**src/rtl/raster_timing_gen_if.sv**
```systemverilog
// Signal bundle between raster_timing_gen, the scanline buffer and the VGA pins.
// The master side is the generator; the slave side is the buffer/connector.
interface raster_timing_gen_if #(
    parameter int X_WIDTH   = 10,
    parameter int Y_WIDTH   = 10,
    parameter int AGE_WIDTH = 8
);
    logic [X_WIDTH-1:0]   xout_o;
    logic [Y_WIDTH-1:0]   yout_o;
    logic                 newline_o;
    logic                 newframe_o;
    logic [AGE_WIDTH-1:0] pixel_i;
    logic [3:0]           vga_r_o;
    logic [3:0]           vga_g_o;
    logic [3:0]           vga_b_o;
    logic                 vga_hs_o;
    logic                 vga_vs_o;

    modport master (
        output xout_o, yout_o, newline_o, newframe_o,
        output vga_r_o, vga_g_o, vga_b_o, vga_hs_o, vga_vs_o,
        input  pixel_i
    );

    modport slave (
        input  xout_o, yout_o, newline_o, newframe_o,
        input  vga_r_o, vga_g_o, vga_b_o, vga_hs_o, vga_vs_o,
        output pixel_i
    );
endinterface

```
**src/rtl/raster_timing_gen.sv**
```systemverilog
// Free-running raster scan: drives column/row and line/frame pulses to the scanline
// buffer, then turns the returned intensity into latency-aligned VGA RGB and syncs.
module raster_timing_gen #(
    parameter int X_WIDTH   = 10,
    parameter int Y_WIDTH   = 10,
    parameter int AGE_WIDTH = 8,
    parameter int H_ACTIVE  = 1024,
    parameter int H_FP      = 24,
    parameter int H_SYNC    = 136,
    parameter int H_BP      = 160,
    parameter int V_ACTIVE  = 768,
    parameter int V_FP      = 3,
    parameter int V_SYNC    = 6,
    parameter int V_BP      = 29,
    parameter bit HS_POL    = 1'b0,
    parameter bit VS_POL    = 1'b0,
    parameter int PIX_LAT   = 1
) (
    input  logic               clk_i,
    input  logic               rst_n_i,
    raster_timing_gen_if.master bus
);
    localparam int HT = H_ACTIVE + H_FP + H_SYNC + H_BP;
    localparam int VT = V_ACTIVE + V_FP + V_SYNC + V_BP;
    localparam int HW = $clog2(HT);
    localparam int VW = $clog2(VT);

    localparam logic [HW-1:0] H_LAST   = HW'(HT - 1);
    localparam logic [HW-1:0] H_ACT_C  = HW'(H_ACTIVE);
    localparam logic [HW-1:0] H_SS_C   = HW'(H_ACTIVE + H_FP);
    localparam logic [HW-1:0] H_SE_C   = HW'(H_ACTIVE + H_FP + H_SYNC);
    localparam logic [VW-1:0] V_LAST   = VW'(VT - 1);
    localparam logic [VW-1:0] V_ACT_C  = VW'(V_ACTIVE);
    localparam logic [VW-1:0] V_SS_C   = VW'(V_ACTIVE + V_FP);
    localparam logic [VW-1:0] V_SE_C   = VW'(V_ACTIVE + V_FP + V_SYNC);

    localparam bit PARAMS_OK = (H_FP >= 1) && (H_SYNC >= 1) && (H_BP >= 1) &&
                               (V_FP >= 1) && (V_SYNC >= 1) && (V_BP >= 1) &&
                               (H_ACTIVE <= (1 << X_WIDTH)) && (V_ACTIVE <= (1 << Y_WIDTH)) &&
                               (PIX_LAT >= 1) && (PIX_LAT <= 4) && (AGE_WIDTH >= 4);

    logic [HW-1:0]      r_hcnt;
    logic [VW-1:0]      r_vcnt;
    logic               w_hact, w_vact, w_de, w_hs_act, w_vs_act;
    logic               w_unused_pix;
    logic [X_WIDTH-1:0] r_xout;
    logic [Y_WIDTH-1:0] r_yout;
    logic               r_newline, r_newframe;
    logic [PIX_LAT:0]   r_de_pipe, r_hs_pipe, r_vs_pipe;
    logic [3:0]         r_r, r_g, r_b;
    logic               r_hs, r_vs;

    always @(posedge clk_i) begin
        assert (PARAMS_OK) else $error("raster_timing_gen: illegal timing parameters");
    end

    always_ff @(posedge clk_i or negedge rst_n_i) begin
        if (!rst_n_i) begin
            r_hcnt <= '0;
            r_vcnt <= '0;
        end else if (r_hcnt == H_LAST) begin
            r_hcnt <= '0;
            r_vcnt <= (r_vcnt == V_LAST) ? '0 : r_vcnt + VW'(1);
        end else begin
            r_hcnt <= r_hcnt + HW'(1);
        end
    end

    assign w_hact   = r_hcnt < H_ACT_C;
    assign w_vact   = r_vcnt < V_ACT_C;
    assign w_de     = w_hact & w_vact;
    assign w_hs_act = (r_hcnt >= H_SS_C) && (r_hcnt < H_SE_C);
    assign w_vs_act = (r_vcnt >= V_SS_C) && (r_vcnt < V_SE_C);

    // Stage 0 of each region pipe lines up with r_xout; stage PIX_LAT with pixel_i.
    always_ff @(posedge clk_i or negedge rst_n_i) begin
        if (!rst_n_i) begin
            r_xout     <= '0;
            r_yout     <= '0;
            r_newline  <= 1'b0;
            r_newframe <= 1'b0;
            r_de_pipe  <= '0;
            r_hs_pipe  <= '0;
            r_vs_pipe  <= '0;
        end else begin
            r_xout     <= w_de ? X_WIDTH'(r_hcnt) : '0;
            r_yout     <= w_vact ? Y_WIDTH'(r_vcnt) : '0;
            // Fires on vblank lines too so the buffer's swap parity stays fixed.
            r_newline  <= (r_hcnt == H_ACT_C);
            r_newframe <= (r_vcnt == V_ACT_C) && (r_hcnt == '0);
            r_de_pipe  <= {r_de_pipe[PIX_LAT-1:0], w_de};
            r_hs_pipe  <= {r_hs_pipe[PIX_LAT-1:0], w_hs_act};
            r_vs_pipe  <= {r_vs_pipe[PIX_LAT-1:0], w_vs_act};
        end
    end

    always_ff @(posedge clk_i or negedge rst_n_i) begin
        if (!rst_n_i) begin
            r_r  <= '0;
            r_g  <= '0;
            r_b  <= '0;
            r_hs <= ~HS_POL;
            r_vs <= ~VS_POL;
        end else begin
            if (r_de_pipe[PIX_LAT]) begin
                r_r <= {1'b0, bus.pixel_i[AGE_WIDTH-1 -: 3]};
                r_g <= bus.pixel_i[AGE_WIDTH-1 -: 4];
                r_b <= bus.pixel_i[AGE_WIDTH-1 -: 4];
            end else begin
                r_r <= '0;
                r_g <= '0;
                r_b <= '0;
            end
            r_hs <= r_hs_pipe[PIX_LAT] ? HS_POL : ~HS_POL;
            r_vs <= r_vs_pipe[PIX_LAT] ? VS_POL : ~VS_POL;
        end
    end

    // Only the top bits of the intensity reach the DAC.
    assign w_unused_pix = ^bus.pixel_i;

    assign bus.xout_o     = r_xout;
    assign bus.yout_o     = r_yout;
    assign bus.newline_o  = r_newline;
    assign bus.newframe_o = r_newframe;
    assign bus.vga_r_o    = r_r;
    assign bus.vga_g_o    = r_g;
    assign bus.vga_b_o    = r_b;
    assign bus.vga_hs_o   = r_hs;
    assign bus.vga_vs_o   = r_vs;
endmodule

```
**src/flat_wrapper.sv**
```systemverilog
// flat-port wrapper written by rule: the top's interface ports become plain ports
module raster_timing_gen_flat 
#(
    parameter int X_WIDTH   = 10,
    parameter int Y_WIDTH   = 10,
    parameter int AGE_WIDTH = 8,
    parameter int H_ACTIVE  = 1024,
    parameter int H_FP      = 24,
    parameter int H_SYNC    = 136,
    parameter int H_BP      = 160,
    parameter int V_ACTIVE  = 768,
    parameter int V_FP      = 3,
    parameter int V_SYNC    = 6,
    parameter int V_BP      = 29,
    parameter bit HS_POL    = 1'b0,
    parameter bit VS_POL    = 1'b0,
    parameter int PIX_LAT   = 1
)
  (clk_i, rst_n_i, bus_xout_o, bus_yout_o, bus_newline_o, bus_newframe_o, bus_vga_r_o, bus_vga_g_o, bus_vga_b_o, bus_vga_hs_o, bus_vga_vs_o, bus_pixel_i);
  raster_timing_gen_if #(.X_WIDTH(X_WIDTH), .Y_WIDTH(Y_WIDTH), .AGE_WIDTH(AGE_WIDTH)) bus_i ();
  input  logic clk_i;
  input  logic rst_n_i;
  output wire logic [$bits(bus_i.xout_o)-1:0] bus_xout_o;
  output wire logic [$bits(bus_i.yout_o)-1:0] bus_yout_o;
  output wire logic [$bits(bus_i.newline_o)-1:0] bus_newline_o;
  output wire logic [$bits(bus_i.newframe_o)-1:0] bus_newframe_o;
  output wire logic [$bits(bus_i.vga_r_o)-1:0] bus_vga_r_o;
  output wire logic [$bits(bus_i.vga_g_o)-1:0] bus_vga_g_o;
  output wire logic [$bits(bus_i.vga_b_o)-1:0] bus_vga_b_o;
  output wire logic [$bits(bus_i.vga_hs_o)-1:0] bus_vga_hs_o;
  output wire logic [$bits(bus_i.vga_vs_o)-1:0] bus_vga_vs_o;
  input wire logic [$bits(bus_i.pixel_i)-1:0] bus_pixel_i;
  assign bus_xout_o = bus_i.xout_o;
  assign bus_yout_o = bus_i.yout_o;
  assign bus_newline_o = bus_i.newline_o;
  assign bus_newframe_o = bus_i.newframe_o;
  assign bus_vga_r_o = bus_i.vga_r_o;
  assign bus_vga_g_o = bus_i.vga_g_o;
  assign bus_vga_b_o = bus_i.vga_b_o;
  assign bus_vga_hs_o = bus_i.vga_hs_o;
  assign bus_vga_vs_o = bus_i.vga_vs_o;
  assign bus_i.pixel_i = bus_pixel_i;
  raster_timing_gen #(.X_WIDTH(X_WIDTH), .Y_WIDTH(Y_WIDTH), .AGE_WIDTH(AGE_WIDTH), .H_ACTIVE(H_ACTIVE), .H_FP(H_FP), .H_SYNC(H_SYNC), .H_BP(H_BP), .V_ACTIVE(V_ACTIVE), .V_FP(V_FP), .V_SYNC(V_SYNC), .V_BP(V_BP), .HS_POL(HS_POL), .VS_POL(VS_POL), .PIX_LAT(PIX_LAT)) u_core (.clk_i(clk_i), .rst_n_i(rst_n_i), .bus(bus_i));
endmodule
```
**config.mk**
```make
export PLATFORM = asap7
export DESIGN_NAME = raster_timing_gen_flat
export DESIGN_NICKNAME = d
export VERILOG_FILES = /design/src/rtl/raster_timing_gen_if.sv /design/src/rtl/raster_timing_gen.sv /design/src/flat_wrapper.sv
export SDC_FILE = /design/constraint.sdc
export NUM_CORES = 1
export LEC_CHECK = 0
export BUFFER_PORTS_ARGS = -buffer_cell BUFx2_ASAP7_75t_R
export CAP_MARGIN = 20
export CORE_MARGIN = 1
export CORE_UTILIZATION = 40
export CORNER = TC
export CTS_CLUSTER_SIZE = 30
export DETAILED_ROUTE_END_ITERATION = 8
export PLACE_DENSITY = 0.7
export RECOVER_POWER = 100
export REMOVE_ABC_BUFFERS = 1
export SYNTH_ARGS = -nofsm -noshare
export SYNTH_HDL_FRONTEND = slang
export SYNTH_SLANG_ARGS = --single-unit
```
**constraint.sdc**
```tcl
# times in ps, capacitances in fF
create_clock -name clk_i -period 320 [get_ports clk_i]
set_clock_uncertainty 15 [all_clocks]
set_input_delay 32 -clock clk_i [delete_from_list [all_inputs] [get_ports clk_i]]
set_output_delay 32 -clock clk_i [all_outputs]
set_load 10 [all_outputs]
```
==> results of run 1 <==
==> cell usage in the layout, fill, tap and decap left out <==
master / instances
AND2x2_ASAP7_75t_R: 8
AND3x1_ASAP7_75t_R: 5
AND4x1_ASAP7_75t_R: 8
AND5x1_ASAP7_75t_R: 1
AO21x1_ASAP7_75t_R: 3
AO32x1_ASAP7_75t_R: 1
AOI211x1_ASAP7_75t_R: 2
AOI21x1_ASAP7_75t_R: 5
BUFx2_ASAP7_75t_R: 69
BUFx3_ASAP7_75t_R: 14
BUFx8_ASAP7_75t_R: 1
DFFASRHQNx1_ASAP7_75t_R: 55
INVx1_ASAP7_75t_R: 41
INVx3_ASAP7_75t_R: 1
INVx6_ASAP7_75t_R: 1
NAND2x1_ASAP7_75t_R: 3
NAND3x1_ASAP7_75t_R: 2
NOR2x1_ASAP7_75t_R: 27
NOR3x1_ASAP7_75t_R: 1
OA211x2_ASAP7_75t_R: 3
OA21x2_ASAP7_75t_R: 4
OAI21x1_ASAP7_75t_R: 1
OAI22x1_ASAP7_75t_R: 1
OR2x2_ASAP7_75t_R: 4
OR3x1_ASAP7_75t_R: 5
OR4x1_ASAP7_75t_R: 6
OR5x1_ASAP7_75t_R: 6
OR5x2_ASAP7_75t_R: 1
TIEHIx1_ASAP7_75t_R: 55
TIELOx1_ASAP7_75t_R: 1
XNOR2x2_ASAP7_75t_R: 1
XOR2x2_ASAP7_75t_R: 9
==> power by group through the flow <==
stage	clock network (mW)	logic, mW	registers [mW]
4_1_cts	0.0962	0.0262	0.123
6_report	0.0953	0.0262	0.123
3_5_place_dp	0	0.0227	0.128
5_1_grt	0.102	0.0277	0.123
2_1_floorplan	0	0.0147	0.128
3_3_place_gp	0	0.0226	0.128
==> per-stage QoR <==
stage | std cells | utilization | hold slack, ps | area, um2
2_1_floorplan | 259 | - | -9.668 | 36.52
3_3_place_gp | 388 | 0.4987 | 26.24 | 43.26
3_5_place_dp | 388 | 0.4987 | 27.36 | 43.26
4_1_cts | 413 | 0.5213 | 10.48 | 45.23
5_1_grt | 413 | 0.5192 | 8.204 | 45.04
6_report | 413 | 0.5192 | 10.49 | 45.04
==> final timing paths <==
check	start	endpoint	slack, ps	depth (start not counted)
min in group clk_i	bus_pixel_i[4]	u_core.bus.vga_g_o[0]	16	5
max	u_core.r_hcnt[1]	u_core.r_vcnt[3]	30	4
min reg2reg	u_core.r_vs_pipe[1]	u_core.bus.vga_vs_o	23	0
min	rst_n_i	u_core.bus.vga_vs_o	10	5
max in group asynchronous	rst_n_i	u_core.bus.vga_hs_o	201	5
max reg2reg	u_core.r_hcnt[1]	u_core.r_vcnt[3]	30	4
==> layer usage <==
| metal | global-route usage | wire [um] |
|---|---|---|
| M2 | 0.1119 | 193 |
| M5 | 0.02083 | 23 |
| M6 | 0 | 0 |
| M3 | 0.1166 | 286 |
| M7 | 0 | 0 |
| M4 | 0.01443 | 48 |
==> worst max-delay path: cells and delay by family, from the launching register on <==
kind | cells | cell delay [ps]
flip-flops | 1 | 70
AND/OR/NAND/NOR | 3 | 154
XOR/XNOR | 1 | 32
==> state kept, by name, indices dropped and copies added (netlist names) <==
name and flops:
u_core.bus.vga_hs_o 1, u_core.bus.vga_vs_o 1, u_core.bus.vga_g_o 3, u_core.r_vcnt 10, u_core.r_vs_pipe 2, u_core.r_hcnt 11, u_core.bus.vga_r_o 1, u_core.bus.newframe_o 1
u_core.bus.xout_o 10, u_core.r_hs_pipe 2, u_core.bus.yout_o 10, u_core.r_de_pipe 2, u_core.bus.newline_o 1
==> area by class of cell <==
type	count	area, um2
clock buffer	6	0.5395
clock inverter	2	0.1895
fill	458	41.71
inverter	41	1.793
multi-input combinational	107	11.34
sequential	55	20.85
tap	68	1.983
tie	56	2.449
timing repair buffer	78	5.890
==> kinds of logic after synthesis <==
| kind of cell | Yosys count |
|---|---|
| xor gates and xnor gates | 10 |
| and+or+nand+nor | 77 |
| other | 2 |
| DFF | 55 |
| AOI/OAI and AO/OA | 20 |
| buffers and inverters | 62 |
==> results, run 1 <==
- The run finished with clean final reports.
- Overall power consumption after layout is estimated at between 0.2 and 0.25 mW.
- The endpoint class of the critical path is a register.
- The boundary pin count is 46.
- Compared with the post-synthesis result, the final layout area differs by 25.06%.
- Of the post-synthesis cell area, the dominant cell type holds 0.5789.
- The detailed router finished its first iteration with ~60 violations.
- The number of instances in the synthesized netlist is between 200 and 250.
- The horizontal die dimension is 11.49 um.
- The kind of start point of the critical path is a register.
- Among the stages of the critical path, the cell type that occurs most often is OR5x1_ASAP7_75t_R.
- The final-report setup violation count is 0.
- The detailed router placed approximately 2200 vias in this run.
- The tree is rooted in a BUFx2_ASAP7_75t_R.
- The count of TritonRoute iterations in the first routing pass is 3.
- Of the total synthesized cell area, the portion taken by XOR and XNOR cells is 0.04453.
- The repair_antennas step left the layout with diodes totalling 0.
- The switching power of the nets is 0.08507 mW.
- The cell with the largest stage delay on the worst path is DFFASRHQNx1_ASAP7_75t_R.
- The largest single stage delay on the critical path is between 60 and 70 ps.
- The clock period could shrink to just under 300 ps.
- Max-cap violations in this run came to 0.
- The largest net degree at the start of global routing is 23.
- Routability-driven placement finished with a final weighted congestion of 0.5716.
- For this block, the routed nets add up to about 550 um of wire.
- The number of endpoints with negative hold slack in the final report is 0.
- The post-cts sizing count is 0.
- At the worst endpoint, the required time is approximately 350 ps.
- The initial cell density of the core is 0.4151.
- The critical path goes through OR5x1 -> OR2x2 -> OR5x1 -> XNOR2x2.
- The analysis attributes to cell leakage a power of approximately 33 nW.
- Across every metal layer, demand over resource in global routing totals 0.05405.
- Cell internal power was estimated by the tool at 0.1596 mW.
- Data arrives at the worst endpoint at around 320 ps.
- The share of total power dissipated in sequential elements is 0.504.
- After clock tree synthesis, the flow added hold-fix buffers numbering 17.
- Of the total synthesized cell area, the portion taken by AND, OR, NAND and NOR gates is 0.2081.
- The routed wire length per instance is 1.337 um.
- In the post-synthesis netlist, the biggest area contributors are DFFASRHQNx1_ASAP7_75t_R (58%), NOR2x1_ASAP7_75t_R (6.6%), INVx1_ASAP7_75t_R (5.0%).
- The final critical-path share of the clock period is 0.9064.
- For this run the aggregate overflow at the end of global routing stands at 0.
- Of all nets on the critical path, the largest fanout is 12.
- Measured against its own limit, the worst slew margin works out to 0.6926.
- The post-detailed-placement half-perimeter wirelength is 413.7 um.
- Counting flops with an async set or reset pin after synthesis yields a share of 1.000.
- The source-to-sink clock delay at the later pin of the worst-skew pair is between 50 and 60 ps.
- The count of clock tree sinks is 55.
- In this run the tool buffered the top-level ports with 40 buffer cells.
- After synthesis, the most frequently instantiated cells are DFFASRHQNx1_ASAP7_75t_R (55), INVx1_ASAP7_75t_R (41), NOR2x1_ASAP7_75t_R (27), BUFx2_ASAP7_75t_R (17), XOR2x2_ASAP7_75t_R (9).
- The largest vdd supply drop is roughly 2000 uV.
- For this run, the register share of the synthesized area comes to 0.5789.
- The clock network fraction of total power is 0.389.
- The per-cell via count in the routed design is around 5.4.
- The number of warning messages in the yosys log is 1.
- The die covers ~130 um2.
- The height of the die is 11.49 um.
- The final max-slew violation count is 0.
- Of the total synthesized cell area, the portion taken by full adders, half adders and majority gates is 0.
- For this run, the leading register cell type out of synthesis is DFFASRHQNx1_ASAP7_75t_R.
- The clock passes through at most 2 buffers.
- The upper clock frequency limit is approximately 3400 MHz.
- The switching share of total power is 0.3476.
- The H-tree was split into 2 levels.
- The core area is about 87 um2.
- After synthesis, the mean cell area works out to ~0.16 um2.
- Setup repair after global routing left no endpoint under its margin.
- The clock transition at the registers of the reported paths is 50 ps.
- At the placement stage, the worst setup path has a slack of 43.05 ps.
- For the final routed database, the setup TNS stands at 0 ps.
- For the pin with the worst max-slew slack, the measured transition is between 90 and 100 ps.
- The compound-cell area share of the yosys netlist is 0.06478.
- The number of nets still failing antenna checks after routing is 0.
- The first global-routing pass estimated approximately 950 um of wire.
- The synthesized netlist contains 33 unique library cells.
- The netlist area before placement is around 36 um2.
- Summed over all instances, the cell type with the most area after synthesis is DFFASRHQNx1_ASAP7_75t_R.
- The number of nets at the end of the flow is about 350.
- The most instantiated library cell after synthesis is DFFASRHQNx1_ASAP7_75t_R.
- Of the total power, combinational logic draws 0.107.
- The TritonCTS clock tree is done.
- Row generation in the floorplan step produced 34 rows.
- The worst setup path is of the reg -> reg kind.
- Post-CTS timing repair inserted 0 buffers for setup.
- The via count of the first global-routing pass is between 2000 and 2500.
- The synthesized design contains 55 register bits.
- The share of post-route cells with drive strength above 1 is 0.3362.
- The residual DRC count is 0.
- The worst setup slack after layout is between 20 and 30 ps.
- The number of buffers inserted during clock tree synthesis is 5.
- In this run the worst hold path is classified as in -> async.
- By area, the combinational part of the netlist is dominated by simple AND/OR/NAND/NOR gates.
- The power per unit of standard cell area is about 5400 mW/mm2.
Power figures use the tool's default switching activity.
==> inputs of run 2 (changes only) <==
CAP_MARGIN = 25   (was 20)
PLACE_DENSITY = 0.67   (was 0.7)
clock period = 365 ps   (was 320 ps; I/O delays follow)
==> run 2 against run 1 <==
  * Via count shrank 5.6%
  * Non-clock buffer count fell by 19
  * Sequential cell count unchanged
  * First-iteration DRC count down 11%
  * Die area is the same
  * Highest routed layer unchanged
  * Utilization decreased by 1.6 points
  * Combinational power decreased by 18%
  * Fmax down 5.7%
  * Largest power group unchanged
  * Wire length is 4.2% lower
  * Largest cell class unchanged
  * Sequential power down 12%
  * Global-route usage shrank 0.21 points
  * Critical path depth unchanged
==> results, run 2 (synthesized netlist as in run 1, its figures left out) <==
- The repair_antennas step left the layout with diodes totalling 0.
- The slew at the pin with the worst max-slew slack is around 120 ps.
- The number of nets at the end of the flow is about 340.
- Counting stages on the worst path, the most repeated cell is OR5x1_ASAP7_75t_R.
- Dividing the detail-routed via count by the number of cells gives 5.386.
- For this block, the initial DRC count from the detailed router was 54.
- Measured along the y axis, the die boundary spans between 10 and 15 um.
- Dividing the final minimum period by the clock period gives 0.8423.
- The share of post-route cells with drive strength above 1 is 0.2975.
- The min-delay analysis places its worst path in the category in -> async.
- The HPWL after detailed placement is around 400 um.
- The cell sitting at the root of the clock tree is a BUFx2_ASAP7_75t_R.
- Setup repair after global routing left no endpoint under its margin.
- The core area is slightly below 90 um2.
- Adding up every negative setup slack in the final design gives 0 ps.
- The data arrival time at the worst-slack endpoint is about 340 ps.
- The commonest non-fill, non-tap cell in the layout is BUFx2_ASAP7_75t_R.
- Setup violations remaining at the end of the flow were counted as 0.
- The critical path goes through OR5x1 -> OR2x2 -> OR5x1 -> XOR2x2.
- The largest vdd supply drop is 1480 uV.
- The library cells used most frequently in the layout, excluding fill and tap cells, are BUFx2_ASAP7_75t_R (59), DFFASRHQNx1_ASAP7_75t_R (55), TIEHIx1_ASAP7_75t_R (55), INVx1_ASAP7_75t_R (41), NOR2x1_ASAP7_75t_R (27).
- Summed over all cells, the static leakage comes to between 30 and 40 nW.
- The number of endpoints with negative hold slack in the final report is 0.
- The count of standard-cell rows is 34.
- The sum of routed wire segments on M2 is roughly 190 um.
- The number of H-tree levels is 2.
- TritonCTS created 5 clock buffers.
- The kind of cell adding the most delay to the critical path is simple AND/OR/NAND/NOR gates.
- The number of placed instances, taps included, is about 380.
- The top register by number of flip-flops is u_core.r_hcnt.
- The upper clock frequency limit is between 3000 and 4000 MHz.
- The die covers ~130 um2.
- The max-cap check violation count is 0.
- The routed design uses approximately 270 um of M3 wire.
- The post-route minimum period is 307.4 ps.
- Summing over every cut layer, the via total after detailed routing is around 2100.
- The cell with the largest stage delay on the worst path is DFFASRHQNx1_ASAP7_75t_R.
- The clock reaches the later pin of the worst-skew pair after between 50 and 60 ps.
- The critical path buffer and inverter count is 0.
- Clock-pin slew was measured on the worst setup and hold paths at approximately 49 ps.
- The final max-slew violation count is 0.
- Routed signal wires occupy layers up through M5.
- The endpoint class of the critical path is a register.
- For this run the aggregate overflow at the end of global routing stands at 0.
- The routed wire length per instance is roughly 1.3 um.
- Routability-driven placement finished with a final weighted congestion of about 0.54.
- In this run the horizontal extent of the chip is ~11 um.
- The initial cell density of the core is 0.4151.
- TritonCTS built the clock tree.
- The boundary pin count is 46.
- In this run the remaining antenna-violating nets after routing total 0.
- The layout-stage area growth over the synthesis result is 21.29%.
- The worst setup path is of the reg -> reg kind.
- The top fanout value on the critical path is 12.
- The non-filler instance count after layout is 394.
- The count of buffers added on input and output ports is 40.
- The register with the most flip-flops in the layout has 11 of them.
- STA puts the critical path data required time at a little under 400 ps.
- The layout filler cell count is between 400 and 500.
- In this run, post-CTS repair resized a total of 0 instances.
- The headroom to the max-slew limit is 0.6346.
- Summed over all nets, wire length on M4 after detailed routing comes to 35 um.
- STA classifies the critical path startpoint as a register.
- The via count of the first global-routing pass was ~2100.
- The largest net degree at the start of global routing is 26.
- The count of TritonRoute iterations in the first routing pass is 3.
- For this run, the slowest stage of the critical path takes just under 90 ps.
- Power spread over the standard cell area amounts to just over 5000 mW/mm2.
- The run finished with clean final reports.
- The aggregate global-route resource usage is 0.05200.
- The wire length of the first global-routing pass is 923 um.
- No sink is reached through more buffers than the 2 on the longest clock path.
- For this block, the routed nets add up to roughly 530 um of wire.
- CTS saw 55 sinks.
- The residual DRC count is 0.
-- run 2: cell types whose count changed in the layout (fill, tap and decap cells not counted), sizes merged --
| cell | previous run | this run |
|---|---|---|
| BUF | 84 | 66 |
| INV | 43 | 42 |
-- run 2: layout make-up --
type	instances	area [um2]	area share
sequential	55	20.85	0.4773
multi-input combinational	107	11.34	0.2597
timing repair buffer	59	4.374	0.1001
tie	56	2.449	0.05607
tap	68	1.983	0.04539
inverter	41	1.793	0.04105
clock buffer	7	0.7727	0.01769
clock inverter	1	0.1166	0.002670
-- run 2: metrics by stage --
stage | worst slack (ps) | util | instance area [um2] | hold WS (ps) | total power, mW
floorplan | 57.08 | - | 36.52 | -5.168 | 0.1253
global placement | 74.14 | 0.4855 | 42.12 | 26.03 | 0.1320
detailed placement | 69.49 | 0.4855 | 42.12 | 26.41 | 0.1321
CTS | 64.61 | 0.5050 | 43.81 | 2.986 | 0.2271
global route | 48.19 | 0.5035 | 43.68 | 2.078 | 0.2328
finish | 57.56 | 0.5035 | 43.68 | 3.421 | 0.2250
-- run 2: worst paths after layout --
path	start	end	slack, ps	cells past startpoint
min in group clk_i	bus_pixel_i[4]	u_core.bus.vga_g_o[0]	5	4
worst max register to register	u_core.r_hcnt[2]	u_core.r_vcnt[7]	58	4
worst min-delay path	rst_n_i	u_core.r_vcnt[3]	3	3
worst max-delay path	u_core.r_hcnt[2]	u_core.r_vcnt[7]	58	4
worst min register to register	u_core.r_vs_pipe[1]	u_core.bus.vga_vs_o	24	0
max in group asynchronous	rst_n_i	u_core.r_hcnt[0]	223	4
-- run 2: tightest hold or removal path, stage by stage --
cell               delay [ps]
BUFx2_ASAP7_75t_R          13
BUFx2_ASAP7_75t_R          15
BUFx2_ASAP7_75t_R          49
-- run 2: metal layers --
layer | vias to the layer above | GRT usage
M7 | - | 0
M6 | 0 | 0
M5 | 0 | 0.02083
M4 | 26 | 0.009017
M3 | 93 | 0.1097
M2 | 1155 | 0.1142
M1 | 848 | -
-- run 2: repair_timing --
| item | CTS | global route |
|---|---|---|
| hold endpoints to repair | 35 | 0 |
| setup buffers | 0 | 0 |
| hold buffers | 11 | 0 |
-- run 2: power breakdown --
part | switching [mW] | leakage (nW) | internal [mW]
sequential | 0.000177 | 8.50 | 0.108
combinational | 0.0170 | 20.5 | 0.00461
clock | 0.0563 | 1.11 | 0.0391
total | 0.0734 | 30.1 | 0.152
==> inputs of run 3 (changes only) <==
PLACE_DENSITY = 0.7   (was 0.67)
clock period = 269 ps   (was 365 ps; I/O delays follow)
==> run 3 against run 2 <==
  * The flow now finishes with violations (setup timing)
  * Sequential power up 36%
  * Sequential cell count unchanged
  * Utilization up 3.2 points
  * Sequential share of layout area down 2.9 points
  * Design area up 6.4%
  * Worst hold slack better by 4.3 ps
  * Die area unchanged
  * First-iteration DRC count down 46%
  * Wire length up 7.9%
  * Combinational power up 44%
  * Global-route usage up 0.35 points
  * Fmax up 11%
  * Largest cell class unchanged
==> results, run 3 (synthesized netlist as in run 1, its figures left out) <==
- The flow ran to the end, but the final reports show violations.
- The checks that failed: setup timing.
- The core region is 86.75 um2.
- For this run the aggregate overflow at the end of global routing stands at 0.
- Derived from the worst setup path, the maximum achievable clock frequency is ~3600 MHz.
- The number of nets at the end of the flow is between 300 and 400.
- Counting flops per register, the top entry is u_core.r_hcnt.
- The endpoint class of the critical path is a register.
- The number of buffers inserted during clock tree synthesis is 5.
- Summed over all cells, the static leakage comes to 35.88 nW.
- Clock-pin slew was measured on the worst setup and hold paths at a little over 50 ps.
- The critical path contains buffers and inverters numbering 0 combined.
- The utilization of the core after routing is 0.5360.
- The overall routed net length is 571 um.
- In this run the worst path has a maximum fanout of 8.
- The endpoint required time on the critical path is roughly 300 ps.
- The cell that appears most often on the critical path is OR5x1_ASAP7_75t_R.
- The pre-CTS setup slack is -4.136 ps.
- The share of post-route cells with drive strength above 1 is 0.3649.
- In this run the remaining antenna-violating nets after routing total 0.
- The repair_antennas step left the layout with diodes totalling 0.
- The first global-routing pass estimated just under 1000 um of wire.
- The largest individual stage delay along the critical path comes from the cell DFFASRHQNx1_ASAP7_75t_R.
- CTS saw 55 sinks.
- In this run the core area contains 34 standard-cell rows.
- STA classifies the critical path startpoint as a register.
- The slew at the pin with the worst max-slew slack is between 100 and 150 ps.
- The boundary pin count is 46.
- The delay of the slowest cell on the worst path is around 70 ps.
- The critical path runs through a total of 4 cells.
- Walking the worst path, the cells encountered are OR5x1 -> OR2x6 -> OR5x1 -> XOR2x2.
- Across the run, the number of max-cap violations was 0.
- The detailed-route via count is 2283.
- The largest net degree at the start of global routing is 27.
- The critical setup path kind is reg -> reg.
- At the later pin of the worst-skew pair, clock insertion delay measures ~60 ps.
- The per-cell via count in the routed design is ~5.3.
- In the finished design, the share of the clock period the worst path needs comes to 1.026.
- The cell sitting at the root of the clock tree is a BUFx2_ASAP7_75t_R.
- The initial cell density of the core is 0.4151.
- The worst register-to-register path has a setup slack of -7 ps.
- The via count of the first global-routing pass was around 2200.
- The library cell used most frequently in the layout, excluding fill and tap cells, is BUFx2_ASAP7_75t_R.
- Setup violations remaining at the end of the flow were counted as 7.
- The final max-slew violation count came to 0.
- The residual DRC count is 0.
- The power per unit of standard cell area is around 6300 mW/mm2.
- In this run the tool buffered the top-level ports with 40 buffer cells.
- Setup repair after global routing could not meet its margin everywhere.
- Routability-driven placement finished with a final weighted congestion of ~0.55.
- The kind of path behind the tightest hold check is in -> async.
- The layout-stage area growth over the synthesis result is 29.11%.
- The top cell types in the final layout, fill and taps aside, are BUFx2_ASAP7_75t_R (68), DFFASRHQNx1_ASAP7_75t_R (55), TIEHIx1_ASAP7_75t_R (55), INVx1_ASAP7_75t_R (41), BUFx3_ASAP7_75t_R (29).
- The die covers approximately 130 um2.
- The worst setup slack after layout is -7.111 ps.
- The kind of cell adding the most delay to the critical path is simple AND/OR/NAND/NOR gates.
- The design draws 0.2919 mW.
- The height of the die is roughly 11 um.
- From left edge to right edge, the die measures approximately 11 um.
- The largest vdd supply drop is between 2000 and 2500 uV.
- Dividing the detail-routed wire length by the instance count gives 1.337 um.
- The post-route minimum period is between 200 and 300 ps.
- The number of flip-flops in the largest register is 11.
- In this run, the number of DRC markers left after iteration 0 of detailed routing was 29.
- Measured in cells, the most critical reg-to-reg path has a length of 4.
- TritonCTS built the clock tree.
- The number of endpoints with negative hold slack in the final report is 0.
- STA puts the critical path data arrival time at about 300 ps.
- Measured against its own limit, the worst slew margin works out to 0.6488.
- The post-detailed-placement half-perimeter wirelength is 418.6 um.
- The count of TritonRoute iterations in the first routing pass is 4.
- The aggregate global-route resource usage is 0.05548.
- The buffer levels on the longest clock path is 2.
- In this run the number of H-tree levels came out at 2.
run 3: power breakdown:
part / internal, mW / switching (mW)
sequential: 0.146 / 0.000235
combinational: 0.00754 / 0.0236
clock: 0.0360 / 0.0781
total: 0.190 / 0.102
run 3: path summary, 6_finish.rpt:
check	from	endpoint
hold / removal	rst_n_i	u_core.bus.vga_hs_o
hold reg to reg	u_core.r_vs_pipe[1]	u_core.bus.vga_vs_o
max in group asynchronous	rst_n_i	u_core.bus.newframe_o
setup reg to reg	u_core.r_hcnt[1]	u_core.r_vcnt[7]
setup / recovery	u_core.r_hcnt[1]	u_core.r_vcnt[7]
min in group clk_i	bus_pixel_i[6]	u_core.bus.vga_g_o[2]
run 3: layer usage:
metal / track usage / routed length (um) / vias up
M7: 0 / 0 / -
M3: 0.1251 / 307 / 116
M2: 0.1090 / 192 / 1225
M4: 0.01353 / 46 / 29
M6: 0 / 0 / 0
M1: - / - / 913
M5: 0.02177 / 24 / 0
run 3: through the flow:
| step | TNS (ps) | instances | instance area [um2] | hold slack [ps] |
|---|---|---|---|---|
| 2_1_floorplan | -234.7 | 259 | 36.52 | -14.77 |
| 3_3_place_gp | 0 | 401 | 44.45 | 26.18 |
| 3_5_place_dp | -4.812 | 401 | 44.45 | 27.43 |
| 4_1_cts | -33.91 | 427 | 46.51 | 9.695 |
| 5_1_grt | -63.54 | 427 | 46.50 | 7.598 |
| 6_report | -30.01 | 427 | 46.50 | 7.685 |
run 3: final cells by class:
| class | instances | area, um2 |
|---|---|---|
| Fill cell | 449 | 40.26 |
| Sequential cell | 55 | 20.85 |
| Multi-Input combinational cell | 107 | 11.56 |
| Timing Repair Buffer | 92 | 7.130 |
| Tie cell | 56 | 2.449 |
| Tap cell | 68 | 1.983 |
| Inverter | 41 | 1.793 |
| Clock buffer | 6 | 0.5395 |
| Clock inverter | 2 | 0.1895 |
run 3: timing repair:
item | 4_1_cts | 5_1_grt
resized for setup | 0 | 1
pin swaps | 7 | 2
hold buffers | 17 | 0
setup buffers | 1 | 0
hold endpoints to repair | 32 | 0
endpoints found under the setup margin | 5 | 10
run 3: tightest hold or removal path, cell delays in order:
cell and delay (ps):
BUFx2_ASAP7_75t_R 13, BUFx2_ASAP7_75t_R 15, BUFx2_ASAP7_75t_R 15, BUFx2_ASAP7_75t_R 21, BUFx2_ASAP7_75t_R 25
